[src/rtl/mux2_stream_arbiter_if.sv]
// mux2_stream_arbiter_if: two valid/ready requester streams muxed onto one
// output stream, plus the registered select and one-hot grant.
interface mux2_stream_arbiter_if #(
    parameter int WIDTH = 64
);
    logic             in0_valid;
    logic             in1_valid;
    logic [WIDTH-1:0] in0_data;
    logic [WIDTH-1:0] in1_data;
    logic             in0_last;
    logic             in1_last;
    logic             in0_ready;
    logic             in1_ready;
    logic             out_valid;
    logic [WIDTH-1:0] out_data;
    logic             out_last;
    logic             out_ready;
    logic             sel;
    logic [1:0]       grant;

    modport master (
        output in0_valid, in1_valid, in0_data, in1_data, in0_last, in1_last, out_ready,
        input  in0_ready, in1_ready, out_valid, out_data, out_last, sel, grant
    );

    modport slave (
        input  in0_valid, in1_valid, in0_data, in1_data, in0_last, in1_last, out_ready,
        output in0_ready, in1_ready, out_valid, out_data, out_last, sel, grant
    );
endinterface

[src/rtl/mux2_stream_arbiter.sv]
// mux2_stream_arbiter: round-robin packet arbiter between two streams, holding
// ownership until last or MAX_BURST beats, with one idle cycle between grants.
module mux2_stream_arbiter #(
    parameter int WIDTH     = 64,
    parameter int MAX_BURST = 4
) (
    input logic                   clk,
    input logic                   reset_n,
    mux2_stream_arbiter_if.slave  bus
);
    localparam int CW = $clog2(MAX_BURST + 1);
    localparam logic [CW-1:0] MAX_CNT = CW'(MAX_BURST);

    typedef enum logic [1:0] {IDLE, OWN0, OWN1} state_t;

    state_t           state_q;
    logic             sel_q;
    logic             prio_q;
    logic [CW-1:0]    cnt_q;
    logic [CW-1:0]    cnt_d;
    logic [1:0]       grant_q;
    logic             own;
    logic             cur_valid;
    logic             cur_last;
    logic             xfer;
    logic             rel;
    logic [WIDTH-1:0] mux_data;

    // Data and handshake pass straight through from the owner; nothing is stored.
    assign own           = state_q != IDLE;
    assign cur_valid     = sel_q ? bus.in1_valid : bus.in0_valid;
    assign cur_last      = sel_q ? bus.in1_last : bus.in0_last;
    assign mux_data      = sel_q ? bus.in1_data : bus.in0_data;
    assign bus.out_data  = mux_data;
    assign bus.out_valid = own & cur_valid;
    assign bus.out_last  = own & cur_last;
    assign bus.in0_ready = (state_q == OWN0) & bus.out_ready;
    assign bus.in1_ready = (state_q == OWN1) & bus.out_ready;
    assign bus.sel       = sel_q;
    assign bus.grant     = grant_q;
    assign xfer          = bus.out_valid & bus.out_ready;
    assign cnt_d         = cnt_q + CW'(1);
    assign rel           = xfer & (cur_last | (cnt_d == MAX_CNT));

    always_ff @(posedge clk or negedge reset_n) begin
        if (!reset_n) begin
            state_q <= IDLE;
            sel_q   <= 1'b0;
            prio_q  <= 1'b1;
            cnt_q   <= '0;
            grant_q <= 2'b00;
        end else begin
            case (state_q)
                IDLE: begin
                    // On a tie the port that did not own last time wins.
                    if (bus.in0_valid && (!bus.in1_valid || prio_q)) begin
                        state_q <= OWN0;
                        sel_q   <= 1'b0;
                        grant_q <= 2'b01;
                    end else if (bus.in1_valid) begin
                        state_q <= OWN1;
                        sel_q   <= 1'b1;
                        grant_q <= 2'b10;
                    end
                end
                default: begin
                    if (rel) begin
                        state_q <= IDLE;
                        grant_q <= 2'b00;
                        prio_q  <= sel_q;
                        cnt_q   <= '0;
                    end else if (xfer) begin
                        cnt_q <= cnt_d;
                    end
                end
            endcase
        end
    end
endmodule

[src/flat_wrapper.sv]
// flat-port wrapper written by rule: the top's interface ports become plain ports
module mux2_stream_arbiter_flat 
#(
    parameter int WIDTH     = 64,
    parameter int MAX_BURST = 4
)
  (clk, reset_n, bus_in0_valid, bus_in1_valid, bus_in0_data, bus_in1_data, bus_in0_last, bus_in1_last, bus_out_ready, bus_in0_ready, bus_in1_ready, bus_out_valid, bus_out_data, bus_out_last, bus_sel, bus_grant);
  mux2_stream_arbiter_if #(.WIDTH(WIDTH)) bus_i ();
  input logic clk;
  input logic reset_n;
  input wire logic [$bits(bus_i.in0_valid)-1:0] bus_in0_valid;
  input wire logic [$bits(bus_i.in1_valid)-1:0] bus_in1_valid;
  input wire logic [$bits(bus_i.in0_data)-1:0] bus_in0_data;
  input wire logic [$bits(bus_i.in1_data)-1:0] bus_in1_data;
  input wire logic [$bits(bus_i.in0_last)-1:0] bus_in0_last;
  input wire logic [$bits(bus_i.in1_last)-1:0] bus_in1_last;
  input wire logic [$bits(bus_i.out_ready)-1:0] bus_out_ready;
  output wire logic [$bits(bus_i.in0_ready)-1:0] bus_in0_ready;
  output wire logic [$bits(bus_i.in1_ready)-1:0] bus_in1_ready;
  output wire logic [$bits(bus_i.out_valid)-1:0] bus_out_valid;
  output wire logic [$bits(bus_i.out_data)-1:0] bus_out_data;
  output wire logic [$bits(bus_i.out_last)-1:0] bus_out_last;
  output wire logic [$bits(bus_i.sel)-1:0] bus_sel;
  output wire logic [$bits(bus_i.grant)-1:0] bus_grant;
  assign bus_i.in0_valid = bus_in0_valid;
  assign bus_i.in1_valid = bus_in1_valid;
  assign bus_i.in0_data = bus_in0_data;
  assign bus_i.in1_data = bus_in1_data;
  assign bus_i.in0_last = bus_in0_last;
  assign bus_i.in1_last = bus_in1_last;
  assign bus_i.out_ready = bus_out_ready;
  assign bus_in0_ready = bus_i.in0_ready;
  assign bus_in1_ready = bus_i.in1_ready;
  assign bus_out_valid = bus_i.out_valid;
  assign bus_out_data = bus_i.out_data;
  assign bus_out_last = bus_i.out_last;
  assign bus_sel = bus_i.sel;
  assign bus_grant = bus_i.grant;
  mux2_stream_arbiter #(.WIDTH(WIDTH), .MAX_BURST(MAX_BURST)) u_core (.clk(clk), .reset_n(reset_n), .bus(bus_i));
endmodule
[config.mk]
export PLATFORM = asap7
export DESIGN_NAME = mux2_stream_arbiter_flat
export DESIGN_NICKNAME = d
export VERILOG_FILES = /design/src/rtl/mux2_stream_arbiter_if.sv /design/src/rtl/mux2_stream_arbiter.sv /design/src/flat_wrapper.sv
export SDC_FILE = /design/constraint.sdc
export NUM_CORES = 1
export LEC_CHECK = 0
export CAP_MARGIN = 20
export CELL_PAD_IN_SITES_DETAIL_PLACEMENT = 0
export CELL_PAD_IN_SITES_GLOBAL_PLACEMENT = 2
export CORE_UTILIZATION = 28
export CORNER = WC
export CTS_CLUSTER_DIAMETER = 30
export DETAILED_ROUTE_END_ITERATION = 8
export DONT_BUFFER_PORTS = 1
export HOLD_SLACK_MARGIN = 3.0
export MAX_ROUTING_LAYER = M5
export PLACE_DENSITY_LB_ADDON = 0.2
export SYNTH_ARGS = -nofsm -noshare
export SYNTH_HDL_FRONTEND = slang
export SYNTH_SLANG_ARGS = --single-unit
[constraint.sdc]
# times in ps, capacitances in fF
create_clock -name clk -period 440 [get_ports clk]
set_clock_uncertainty 20 [all_clocks]
set_input_delay 22 -clock clk [delete_from_list [all_inputs] [get_ports clk]]
set_output_delay 22 -clock clk [all_outputs]
set_load 3 [all_outputs]
# [Word level (Yosys, flattened, before mapping)]
# Index checks and enable logic that the tools add are counted.
# Widths: inputs -> output; s select.
[totals] reg_bits=7 input_bits=135 output_inout_bits=71 elab_cells=40
[classes] addsub=1 eq_ne=4 muxes=11 n_bitwise=8 n_reduce_logical=12
[ops] operator="$mux 64" count=1
[ops] operator="$mux 2" count=4
[ops] operator="$reduce_and 2->1" count=4
[ops] operator="$reduce_bool 2->1" count=4
[ops] operator="$and 1x1->1" count=6
[ops] operator="$mux 3" count=2
[ops] operator="$mux 1" count=4
[ops] operator="$add 3x1->3 const B" count=1
[ops] operator="$eq 3x3->1 const B" count=1
[ops] operator="$ne 3x2->1 const B" count=1
[ops] operator="$eq 2x1->1 const B" count=1
[ops] operator="$eq 2x2->1 const B" count=1
[ops] operator="$logic_not 2->1" count=1
[ops] operator="$logic_and 1x1->1" count=1
[ops] operator="$logic_not 1->1" count=1
[ops] operator="$logic_or 1x1->1" count=1
[ops] operator="$not 1->1" count=1
[ops] operator="$or 1x1->1" count=1

# [Longest topological paths before layout]
# Gate-level depths: netlist of the first run.
[depth] ltp_word=6 ltp_mapped=5 ltp_nobuf=4

# [Worst setup path before layout of the first run]
# No wires, ideal clock.
[synth_timing] path_type="register to register" startpoint="register u_core.sel_q (netlist: u_core.bus.sel)" endpoint="register u_core.cnt_q[1]" setup_time_ps=39.4 arrival_ps=291.6 required_ps=380.6 setup_slack_ps=89.0 path_stages_with_launch=6 path_buffers=1 synth_period_minus_slack_ps=351.0 path_cell_list="DFFASRHQNx1 > AND2x2 > AO21x1 > BUFx6f > OA211x2 > OAI22x1"
[synth_via] elab_chain_cells=6 word_cells_on_any_way=9 cone_classes="3 x mux; 4 x bitwise; 2 x reduce/logical"
[synth_lines] element="start: declaration" line="mux2_stream_arbiter.sv:17" rtl="logic sel_q;"
[synth_lines] element="start signal: assignment" line="mux2_stream_arbiter.sv:48" rtl="sel_q <= 1'b0;"
[synth_lines] element="start signal: assignment" line="mux2_stream_arbiter.sv:58" rtl="sel_q <= 1'b0;"
[synth_lines] element="start signal: assignment" line="mux2_stream_arbiter.sv:62" rtl="sel_q <= 1'b1;"
[synth_lines] element="$mux 1" line="mux2_stream_arbiter.sv:31" rtl="assign cur_valid = sel_q ? bus.in1_valid : bus.in0_valid;"
[synth_lines] element="$and 1x1->1" line="mux2_stream_arbiter.sv:35" rtl="assign bus.out_valid = own & cur_valid;"
[synth_lines] element="$and 1x1->1" line="mux2_stream_arbiter.sv:41" rtl="assign xfer = bus.out_valid & bus.out_ready;"
[synth_lines] element="$and 1x1->1" line="mux2_stream_arbiter.sv:43" rtl="assign rel = xfer & (cur_last | (cnt_d == MAX_CNT));"
[synth_lines] element="$reduce_bool 2->1 (no line)"
[synth_lines] element="$reduce_and 2->1 (no line)"
[synth_lines] element="end signal: assignment" line="mux2_stream_arbiter.sv:73" rtl="cnt_q <= cnt_d;"
[synth_lines] element="end: declaration" line="mux2_stream_arbiter.sv:19" rtl="logic [CW-1:0] cnt_q;"
# Several ways; a longest one is shown, not always the timed one.
# A chain may end at the register's enable or synchronous reset.

# [Worst setup path in the final report of the first run]
[layout_timing] startpoint="register u_core.sel_q (netlist: u_core.bus.sel)" endpoint="output port bus_out_data[52]"
[layout_via] elab_chain_cells=1
[layout_lines] element="$mux 64" line="mux2_stream_arbiter.sv:33" rtl="assign mux_data = sel_q ? bus.in1_data : bus.in0_data;"
[layout_lines] element="end: declaration" line="flat_wrapper.sv:21" rtl="output wire logic [$bits(bus_i.out_data)-1:0] bus_out_data;"
# Every way passes these cells.

==> results of run 1 <==
-- placed cells by master (no fill, tap or decap) --
master                   Yosys  final
AND2x2_ASAP7_75t_R          69     69
AND3x1_ASAP7_75t_R           3      3
AND4x1_ASAP7_75t_R           2      2
AO21x1_ASAP7_75t_R          69     69
AO221x1_ASAP7_75t_R          1      1
AOI21x1_ASAP7_75t_R          1      1
BUFx2_ASAP7_75t_R           13     14
BUFx3_ASAP7_75t_R            1      3
DFFASRHQNx1_ASAP7_75t_R      7      7
INVx1_ASAP7_75t_R            5      4
INVx3_ASAP7_75t_R            0      1
NAND2x1_ASAP7_75t_R          3      3
NAND3x1_ASAP7_75t_R          1      1
NOR2x1_ASAP7_75t_R           4      4
OA211x2_ASAP7_75t_R          2      2
OA21x2_ASAP7_75t_R           1      1
OAI21x1_ASAP7_75t_R          1      1
OAI22x1_ASAP7_75t_R          2      2
OR2x2_ASAP7_75t_R            1      1
OR3x1_ASAP7_75t_R            1      1
TIEHIx1_ASAP7_75t_R          1      7
-- layer usage --
metal | GRT usage [%] | vias to the layer above | routed length [um]
M3 | 11.5 | 234 | 231
M4 | 4.18 | 127 | 112
M6 | - | 0 | 0
M1 | - | 646 | -
M7 | - | - | 0
M5 | 5.87 | 0 | 114
M2 | 10.4 | 796 | 156
-- metrics by stage --
| stage | setup slack, ps | instances |
|---|---|---|
| 3_3_place_gp | 56.1 | 242 |
| 6_report | 28.5 | 255 |
| 3_5_place_dp | 52.2 | 242 |
| 5_1_grt | 9.00 | 255 |
| 2_1_floorplan | 89.0 | 195 |
| 4_1_cts | 12.5 | 255 |
-- cells in the mapped netlist --
master                   number  share of area, %
OA211x2_ASAP7_75t_R           2               1.3
OA21x2_ASAP7_75t_R            1              0.55
OAI21x1_ASAP7_75t_R           1              0.63
AND2x2_ASAP7_75t_R           69                32
TIEHIx1_ASAP7_75t_R           1              0.24
BUFx6f_ASAP7_75t_R            1              0.78
AND4x1_ASAP7_75t_R            2               1.1
AOI21x1_ASAP7_75t_R           1              0.63
DFFASRHQNx1_ASAP7_75t_R       7                14
BUFx3_ASAP7_75t_R             1              0.47
AO221x1_ASAP7_75t_R           1              0.78
INVx1_ASAP7_75t_R             5               1.2
AO21x1_ASAP7_75t_R           69                32
NOR2x1_ASAP7_75t_R            4               1.9
NAND3x1_ASAP7_75t_R           1              0.86
BUFx2_ASAP7_75t_R            13               5.1
OR3x1_ASAP7_75t_R             1              0.47
AND3x1_ASAP7_75t_R            3               1.4
NAND2x1_ASAP7_75t_R           3               1.4
OAI22x1_ASAP7_75t_R           2               1.6
OR2x2_ASAP7_75t_R             1              0.47
-- worst min-delay path by stage --
stage                  startpoint                     endpoint  slack, ps
floorplan                 reset_n    u_core.prio_q$_DFFE_PN1P_        -41
global placement          reset_n    u_core.prio_q$_DFFE_PN1P_        -40
detailed placement        reset_n    u_core.prio_q$_DFFE_PN1P_        -40
CTS                 bus_out_ready  u_core.cnt_q[1]$_DFFE_PN0P_          4
global route        bus_out_ready  u_core.cnt_q[1]$_DFFE_PN0P_          7
finish              bus_out_ready  u_core.cnt_q[1]$_DFFE_PN0P_          6
-- registers in the layout (all words and copies together) (netlist names) --
register / flops
u_core.prio_q: 1
u_core.bus.sel: 1
u_core.state_q: 2
u_core.cnt_q: 3
-- cell families after synthesis --
group | count (synthesis) | share of synthesized area (%)
compound gates | 77 | 37.9
buf+inv | 20 | 7.53
other cells | 1 | 0.235
simple gates | 84 | 40.1
flops | 7 | 14.3
-- where the power goes --
| part | internal, uW | switching (uW) |
|---|---|---|
| combinational | 92.6 | 142 |
| sequential | 23.3 | 8.68 |
| clock | 7.11 | 5.32 |
-- layout make-up --
cell class / count / area (sq um) / area share, %
repair buffers: 13 / 0.991 / 4.80
well taps: 58 / 1.69 / 8.18
inverters: 5 / 0.248 / 1.20
tie cells: 7 / 0.306 / 1.48
multi-input cells: 161 / 14.5 / 70.1
flip-flops and latches: 7 / 2.65 / 12.8
clock buffers: 4 / 0.292 / 1.41
-- critical path, cell delays in order (launching register included) --
cell and delay [ps]:
DFFASRHQNx1_ASAP7_75t_R 128, INVx3_ASAP7_75t_R 31, BUFx2_ASAP7_75t_R 86, AO21x1_ASAP7_75t_R 65
-- repair_timing --
item                                   in CTS  in global routing
gates resized for setup                     1                  2
hold buffers                                9                  0
endpoints found under the hold margin      11                  0
setup endpoints to repair                   1                  1
==> parameters.txt, run 1 <==
Parameter                              Value

Status
  Outcome    finished clean

Timing
  Final hold vios    0
  Worst relative slew slack    58.0%
  RSZ-0062 raised after global routing    no
  Transition time of the tightest slew-check pin    between 100 and 150 ps
  Final setup violation count    0
  Min Clock Period, post-route    roughly 410 ps
  Max Clk Rate    approximately 2400 MHz
  Smallest hold slack    6.23 ps
  Final Max Tran Viols    0
  Final worst path period share    approximately 94%
  Total negative slack for setup checks    0 ps

Synthesis
  Average cell area after synthesis    around 0.098 sq um
  Share of the yosys chip area belonging to registers    14.3%
  Gate count of the mapped netlist    around 190
  Count of yosys warnings during synthesis    1
  Netlist Area Pre-Place    approximately 19 sq um
  Number of synthesized register bits    7
  Number of distinct library cell variants in the gate-level netlist after synthesis    21

Floorplanning
  Floorplan core area    63.4 sq um
  Site Rows    29
  Die height    roughly 10 um
  Overall die width    slightly above 10 um
  Ports placed on the boundary    206
  DIE AREA    103 sq um
  Effective utilization at floorplan    a little under 30%

Worst setup path
  Critical path class    reg2out
  Launch point of the critical path    u_core.bus.sel$_DFFE_PN0P_
  Required time worst endpoint    398 ps
  Slack of the worst reg-to-reg path    ~50 ps
  Reg-to-reg endpoint    u_core.cnt_q[1]$_DFFE_PN0P_
  Logic depth of the worst register-to-register path    4
  Critical Path AT    ~370 ps
  Crit path max fanout    24
  Category of the worst setup path capture point    output port
  Category of the worst setup path launch point    flip-flop
  Critical Path Sink    bus_out_data[52]
  Launch instance of the worst register-to-register path    u_core.bus.sel$_DFFE_PN0P_

Clock network
  H-tree depth reported by CTS    1
  CTS max path bufs    2
  Clk slew on worst S/H paths    between 20 and 25 ps
  Worst-skew pair later-pin latency    54 ps
  Buffers inserted during post-CTS setup optimization    0
  TritonCTS sink count    7
  CTS Root Buffer Type    BUFx2_ASAP7_75t_R
  Number of buffers added by the clock tree synthesis step    3
  TritonCTS clock tree    done

Global route
  Vias in the first global route    1827
  Global-route wire length before repair    just under 900 um
  Total congestion overflow after global routing    0
  Largest net degree at the start of global routing    between 40 and 50
  Combined global-route utilization of all metal layers    between 8 and 9%

Place
  Placed cell areas    a little under 20 sq um
  Buffers added on ports    0
  Final RePlAce weighted congestion    0.614
  Dpl hpwl    roughly 550 um

Power
  Worst VDD drop    1.58 mV
  Power per Cell Area    approximately 13000 nW/um^2
  Leakage power figure    around 0.23 uW
  Total power draw    about 280 uW

Cells and area
  Final core utilization    roughly 33%
  Antenna cells    0
  P&R area growth vs syn    11.2%
  Net count of the finished layout    about 330
  Fill cell count    between 300 and 400
  Fraction of final layout cells sized beyond drive strength 1    between 40 and 50%
  Area of all placed cells without fillers    slightly above 20 sq um

Hold path
  Class of the worst hold path    in2reg
  Hold Path Stages    3

Drt
  Routed wire per std cell    about 2.4 um
  First DRT Iteration DRCs    11
  First-pass iteration count of the detailed router    3
  Routed wire length    about 600 um
  DRC Markers    0
  Via count    between 1500 and 2000
  Via density per instance    7.07
  Antenna-violating nets left    0

Flow run
  Number of maximum-capacitance violations    0
No activity file was read; power rests on OpenSTA's default activity.
==> run 2, diff against run 1 <==
- CELL_PAD_IN_SITES_DETAIL_PLACEMENT: 0 -> not set
- CELL_PAD_IN_SITES_GLOBAL_PLACEMENT: 2 -> not set
- CORE_UTILIZATION: 28 -> 50
==> run 2 against run 1 <==
Net effect:
- final cell count is 4.7% lower
- setup slack got worse by 4.8 ps
- wire length fell by 3.7%
- critical path depth is the same
- core utilization up 24 points
- die area fell by 36%
- register-to-register slack better by 16 ps
- combinational power hardly changed
- global-route usage up 4.9 points
- count of clock-buffer cells in the layout is the same
==> parameters.txt, run 2 (synthesized netlist as in run 1, its figures left out) <==
Parameter                              Value

Place
  Final RePlAce weighted congestion    roughly 0.69
  Dpl hpwl    ~520 um
  Buffers added on ports    0

Timing
  Total negative slack for setup checks    0 ps
  Final setup violation count    0
  Final Max Tran Viols    0
  Min Clock Period, post-route    approximately 420 ps
  Final hold vios    0
  Smallest hold slack    9.84 ps
  Max Clk Rate    about 2400 MHz
  Transition time of the tightest slew-check pin    around 150 ps
  Worst relative slew slack    a little over half
  Final worst path period share    roughly 95%
  RSZ-0062 raised after global routing    no

Clock network
  CTS max path bufs    2
  TritonCTS sink count    7
  Clk slew on worst S/H paths    approximately 25 ps
  Buffers inserted during post-CTS setup optimization    0
  TritonCTS clock tree    done
  Worst-skew pair later-pin latency    about 55 ps
  Number of buffers added by the clock tree synthesis step    3
  CTS Root Buffer Type    BUFx2_ASAP7_75t_R
  H-tree depth reported by CTS    1

Floorplanning
  Ports placed on the boundary    ~200
  DIE AREA    65.6 sq um
  Overall die width    8.10 um
  Die height    8.10 um
  Site Rows    22
  Floorplan core area    roughly 36 sq um
  Effective utilization at floorplan    about half

Drt
  First-pass iteration count of the detailed router    3
  Via density per instance    around 7.5
  Sum of M4 wire segment lengths after detailed routing    99 um
  Via count    roughly 1800
  Post-route M2 wirelength    between 150 and 200 um
  Routed wire length    just under 600 um
  Antenna-violating nets left    0
  Routed wire length on M3    about 220 um
  First DRT Iteration DRCs    20
  DRC Markers    0
  Routed wire per std cell    around 2.4 um

Worst setup path
  Launch instance of the worst register-to-register path    u_core.bus.sel$_DFFE_PN0P_
  Reg-to-reg endpoint    u_core.cnt_q[1]$_DFFE_PN0P_
  Critical Path AT    374 ps
  Required time worst endpoint    approximately 400 ps
  Slack of the worst reg-to-reg path    around 67 ps
  Category of the worst setup path capture point    output port
  Critical path class    reg2out
  Critical Path Sink    bus_out_data[63]
  Category of the worst setup path launch point    flip-flop
  Launch point of the critical path    u_core.bus.sel$_DFFE_PN0P_
  Crit path max fanout    33
  Logic depth of the worst register-to-register path    4

Cells and area
  Top Registers    u_core.cnt_q (3), u_core.state_q (2)
  P&R area growth vs syn    9.64%
  Most frequent cells in the layout    69 x AND2x2_ASAP7_75t_R, 69 x AO21x1_ASAP7_75t_R, 18 x BUFx2_ASAP7_75t_R, 7 x DFFASRHQNx1_ASAP7_75t_R, 7 x TIEHIx1_ASAP7_75t_R
  Max reg flops    3
  Storage cell area    2.65 sq um
  Final core utilization    around 57%
  Fill cell count    between 150 and 200
  Fraction of final layout cells sized beyond drive strength 1    46.7%
  Net count of the finished layout    335
  Multi-input combinational cell area    14.5 sq um
  Register ranked first by flip-flop count    u_core.cnt_q
  Antenna cells    0

Global route
  Vias in the first global route    between 1500 and 2000
  Total congestion overflow after global routing    0
  Largest net degree at the start of global routing    47
  Global-route wire length before repair    slightly below 900 um
  Combined global-route utilization of all metal layers    a little over an eighth

Power
  Power per Cell Area    13700 nW/um^2
  Leakage power figure    ~0.23 uW
  Worst VDD drop    roughly 3.6 mV

Status
  Outcome    finished clean

Hold path
  Class of the worst hold path    in2reg

Flow run
  Number of maximum-capacitance violations    0
[run 2: changes by cell type in the layout (fill, tap and decap cells not counted), sizes merged]
cell  change
BUF       +2
[run 2: how the worst min path moves through the flow]
stage                        startpoint                       endpoint  slack [ps]  cells after the start
after global routing      bus_in0_valid  u_core.state_q[0]$_DFFE_PN0P_           8                      3
after global placement          reset_n      u_core.prio_q$_DFFE_PN1P_         -40                      0
final                     bus_in0_valid  u_core.state_q[0]$_DFFE_PN0P_          10                      3
after floorplan                 reset_n      u_core.prio_q$_DFFE_PN1P_         -41                      0
after detailed placement        reset_n      u_core.prio_q$_DFFE_PN1P_         -40                      0
after CTS                 bus_in0_valid  u_core.state_q[0]$_DFFE_PN0P_           9                      3
[run 2: routing by layer]
layer,vias to the layer above,global-route usage (%),share of wire (%)
M1,650,-,-
M4,133,5.68,17
M3,259,17.0,37
M6,0,-,0
M2,778,18.2,27
M5,0,10.1,19
M7,-,-,0
[run 2: cell type report]
cell class                 instances  share of cell area, %
tap                               44                   6.29
clock buffer                       4                   1.43
tie                                7                   1.50
sequential                         7                   13.0
multi-input combinational        161                   71.1
inverter                           5                   1.22
timing repair buffer              15                   5.44
[run 2: report_power, final]
group          switching (uW)  total, uW  internal [uW]  leakage (uW)
logic                     142        236           93.3         0.214
clock network            5.65       12.8           7.12       0.00377
registers                8.13       31.5           23.3        0.0167
total                     156        280            124         0.234
[run 2: worst max-delay path, cell delays in order, from the launching register on]
cell	delay (ps)
DFFASRHQNx1_ASAP7_75t_R	118
BUFx2_ASAP7_75t_R	88
AND2x2_ASAP7_75t_R	57
AO21x1_ASAP7_75t_R	49
[run 2: metrics by stage]
stage / std cells / setup WS (ps) / total power [uW] / cell area [sq um]
global placement: 229 / 71.6 / 263 / 19.4
CTS: 243 / 24.6 / 281 / 20.4
floorplan: 195 / 89.0 / 258 / 18.9
global route: 243 / 10.3 / 290 / 20.4
detailed placement: 229 / 66.2 / 265 / 19.4
finish: 243 / 23.7 / 280 / 20.4
[run 2: timing repair]
action                     4_1_cts  5_1_grt
gates resized for setup          0        0
hold endpoints to repair        12        0
setup endpoints to repair        0        0
hold buffers                    10        0
==> run 3, diff against run 2 <==
- clock period: 440 -> 350 ps (I/O delays scaled with it)
==> run 3 against run 2 <==
Net effect:
- critical path depth grew 1
- cell area grew 12%
- critical endpoint is now bus_out_data[42]
- the flow now finishes with violations (negative setup slack)
- highest routed layer unchanged
- clock power grew 24%
- register-to-register slack lost 86 ps
- critical path type unchanged
- power grew 46%
- largest power group unchanged
- count of clock-buffer cells in the layout is the same
- sequential power grew 19%
- hold slack lost 5.5 ps
==> parameters.txt, run 3 (synthesized netlist as in run 1, its figures left out) <==
Parameter                              Value

Floorplanning
  Die height    between 8 and 9 um
  DIE AREA    ~66 sq um
  Effective utilization at floorplan    around half
  Site Rows    22
  Overall die width    between 8 and 9 um
  Floorplan core area    35.9 sq um
  Ports placed on the boundary    between 200 and 250

Clock network
  Worst-skew pair later-pin latency    55 ps
  TritonCTS clock tree    done
  Clk slew on worst S/H paths    roughly 26 ps
  H-tree depth reported by CTS    1
  Number of buffers added by the clock tree synthesis step    3
  CTS max path bufs    2
  CTS Root Buffer Type    BUFx2_ASAP7_75t_R
  TritonCTS sink count    7

Flow run
  Number of maximum-capacitance violations    0

Global route
  Total congestion overflow after global routing    0
  Largest net degree at the start of global routing    between 50 and 60
  Peak-usage layer in the global routing report    M2
  GR Util M3    a little under a fifth
  Global-route wire length before repair    ~950 um
  Combined global-route utilization of all metal layers    14.5%
  M4 usage in global routing    under 10%
  Vias in the first global route    between 1500 and 2000
  M2 global-route usage    around a fifth

Worst setup path
  Required time worst endpoint    approximately 310 ps
  Slack of the worst reg-to-reg path    -20 ps
  Logic depth of the worst register-to-register path    6
  Category of the worst setup path capture point    output port
  Reg-to-reg endpoint    u_core.cnt_q[1]$_DFFE_PN0P_
  Slowest stage cell, crit path    DFFASRHQNx1_ASAP7_75t_R
  Crit path max fanout    54
  Number of buffers and inverters on the critical path    3
  Critical Path AT    around 340 ps
  Max incr delay on CP    100 ps
  Critical path class    reg2out
  Cells along the critical path    BUFx6f -> INVx3 -> BUFx10 -> AO21x2
  Category of the worst setup path launch point    flip-flop
  Top delay family on crit path    buffers and inverters
  Launch instance of the worst register-to-register path    u_core.bus.sel$_DFFE_PN0P_

Drt
  Via count    between 1500 and 2000
  Sum of M4 wire segment lengths after detailed routing    roughly 110 um
  First-pass iteration count of the detailed router    3
  Antenna-violating nets left    0
  DRC Markers    0
  Post-route M2 wirelength    172 um
  Routed wire length on M3    about 260 um
  Routed wire length    approximately 650 um
  Routed wire per std cell    2.59 um
  First DRT Iteration DRCs    22
  Via density per instance    about 7.5

Timing
  RSZ-0062 raised after global routing    yes
  Max Clk Rate    between 2000 and 3000 MHz
  Least setup slack across all paths after layout    -24.9 ps
  Final worst path period share    107%
  Smallest hold slack    approximately 4.3 ps
  Worst relative slew slack    a little under three quarters
  Min Clock Period, post-route    375 ps
  Final Max Tran Viols    0
  Final setup violation count    70
  Final hold vios    0
  Transition time of the tightest slew-check pin    between 90 and 100 ps

Place
  Dpl hpwl    approximately 550 um
  Placed cell areas    between 15 and 20 sq um
  Buffers added on ports    0
  Final RePlAce weighted congestion    between 0.6 and 0.7

Power
  Worst VDD drop    4.46 mV
  Power per Cell Area    between 15000 and 20000 nW/um^2
  Leakage power figure    between 0.2 and 0.3 uW

Hold path
  Worst Hold Endpoint    u_core.state_q[1]$_DFFE_PN0P_
  Class of the worst hold path    in2reg
  Hold Path Stages    4
  Hold path start    bus_in1_valid

Status
  Violated checks    negative setup slack
  Outcome    finished with violations

Cells and area
  Antenna cells    0
  Top Registers    u_core.cnt_q (3), u_core.state_q (2)
  Final core utilization    63.6%
  Register ranked first by flip-flop count    u_core.cnt_q
  Max reg flops    3
  Net count of the finished layout    about 340
  P&R area growth vs syn    22.9%
  Area of all placed cells without fillers    roughly 23 sq um
  Fill cell count    174
  Most frequent cells in the layout    66 x AND2x2_ASAP7_75t_R, 66 x AO21x2_ASAP7_75t_R, 19 x BUFx2_ASAP7_75t_R, 7 x DFFASRHQNx1_ASAP7_75t_R, 7 x TIEHIx1_ASAP7_75t_R
  Fraction of final layout cells sized beyond drive strength 1    80.8%
[run 3: how the worst max path moves through the flow]
stage / from / end / cells after the start / slack, ps
after CTS: u_core.bus.sel$_DFFE_PN0P_ / bus_out_valid / 5 / -21
after global routing: u_core.bus.sel$_DFFE_PN0P_ / bus_out_valid / 5 / -30
after global placement: u_core.bus.sel$_DFFE_PN0P_ / u_core.state_q[0]$_DFFE_PN0P_ / 5 / -7
after floorplan: u_core.bus.sel$_DFFE_PN0P_ / u_core.cnt_q[1]$_DFFE_PN0P_ / 5 / 0.4
after detailed placement: u_core.bus.sel$_DFFE_PN0P_ / u_core.state_q[0]$_DFFE_PN0P_ / 5 / -16
final: u_core.bus.sel$_DFFE_PN0P_ / bus_out_data[42] / 4 / -25
[run 3: area by class of cell]
type                    instances  area, sq um  share of cell area (%)
clock buffers                   4        0.292                    1.28
flip-flops and latches          7         2.65                    11.6
tie cells                       7        0.306                    1.34
inverters                       5        0.248                    1.08
repair buffers                 24         2.43                    10.7
multi-input cells             161         15.6                    68.4
well taps                      44         1.28                    5.62
[run 3: power by group]
part / switching (uW) / total [uW] / internal [uW]
clock: 6.94 / 15.9 / 8.95
combinational: 190 / 354 / 164
sequential: 8.18 / 37.5 / 29.3
total: 206 / 408 / 202
[run 3: metal layers]
metal,share of wire (%),vias up
M7,0,-
M6,0,0
M5,17,0
M4,17,130
M3,40,267
M2,26,837
M1,-,668
[run 3: metrics by stage]
stage                     setup TNS, ps  cells  setup WS, ps  power, uW
after detailed placement           -101    234         -16.4        344
after floorplan                       0    195         0.445        324
final                             -1015    252         -24.9        408
after global placement            -12.4    234         -6.90        340
after global routing              -1471    252         -29.8        421
after CTS                          -569    252         -20.7        392
[run 3: what timing repair did]
action / CTS / global route
gates resized for setup: 58 / 26
endpoints found under the hold margin: 13 / 0
setup endpoints to repair: 71 / 72
hold buffers: 9 / 0
pin swaps: 5 / 5
setup buffers: 5 / 0
gates cloned: 0 / 0
[run 3: tightest hold or removal path: cells and delay by family]
kind                   cells  cell delay, ps
and+or+nand+nor            1              16
AOI/OAI and AO/OA          1              12
buffers and inverters      2              54
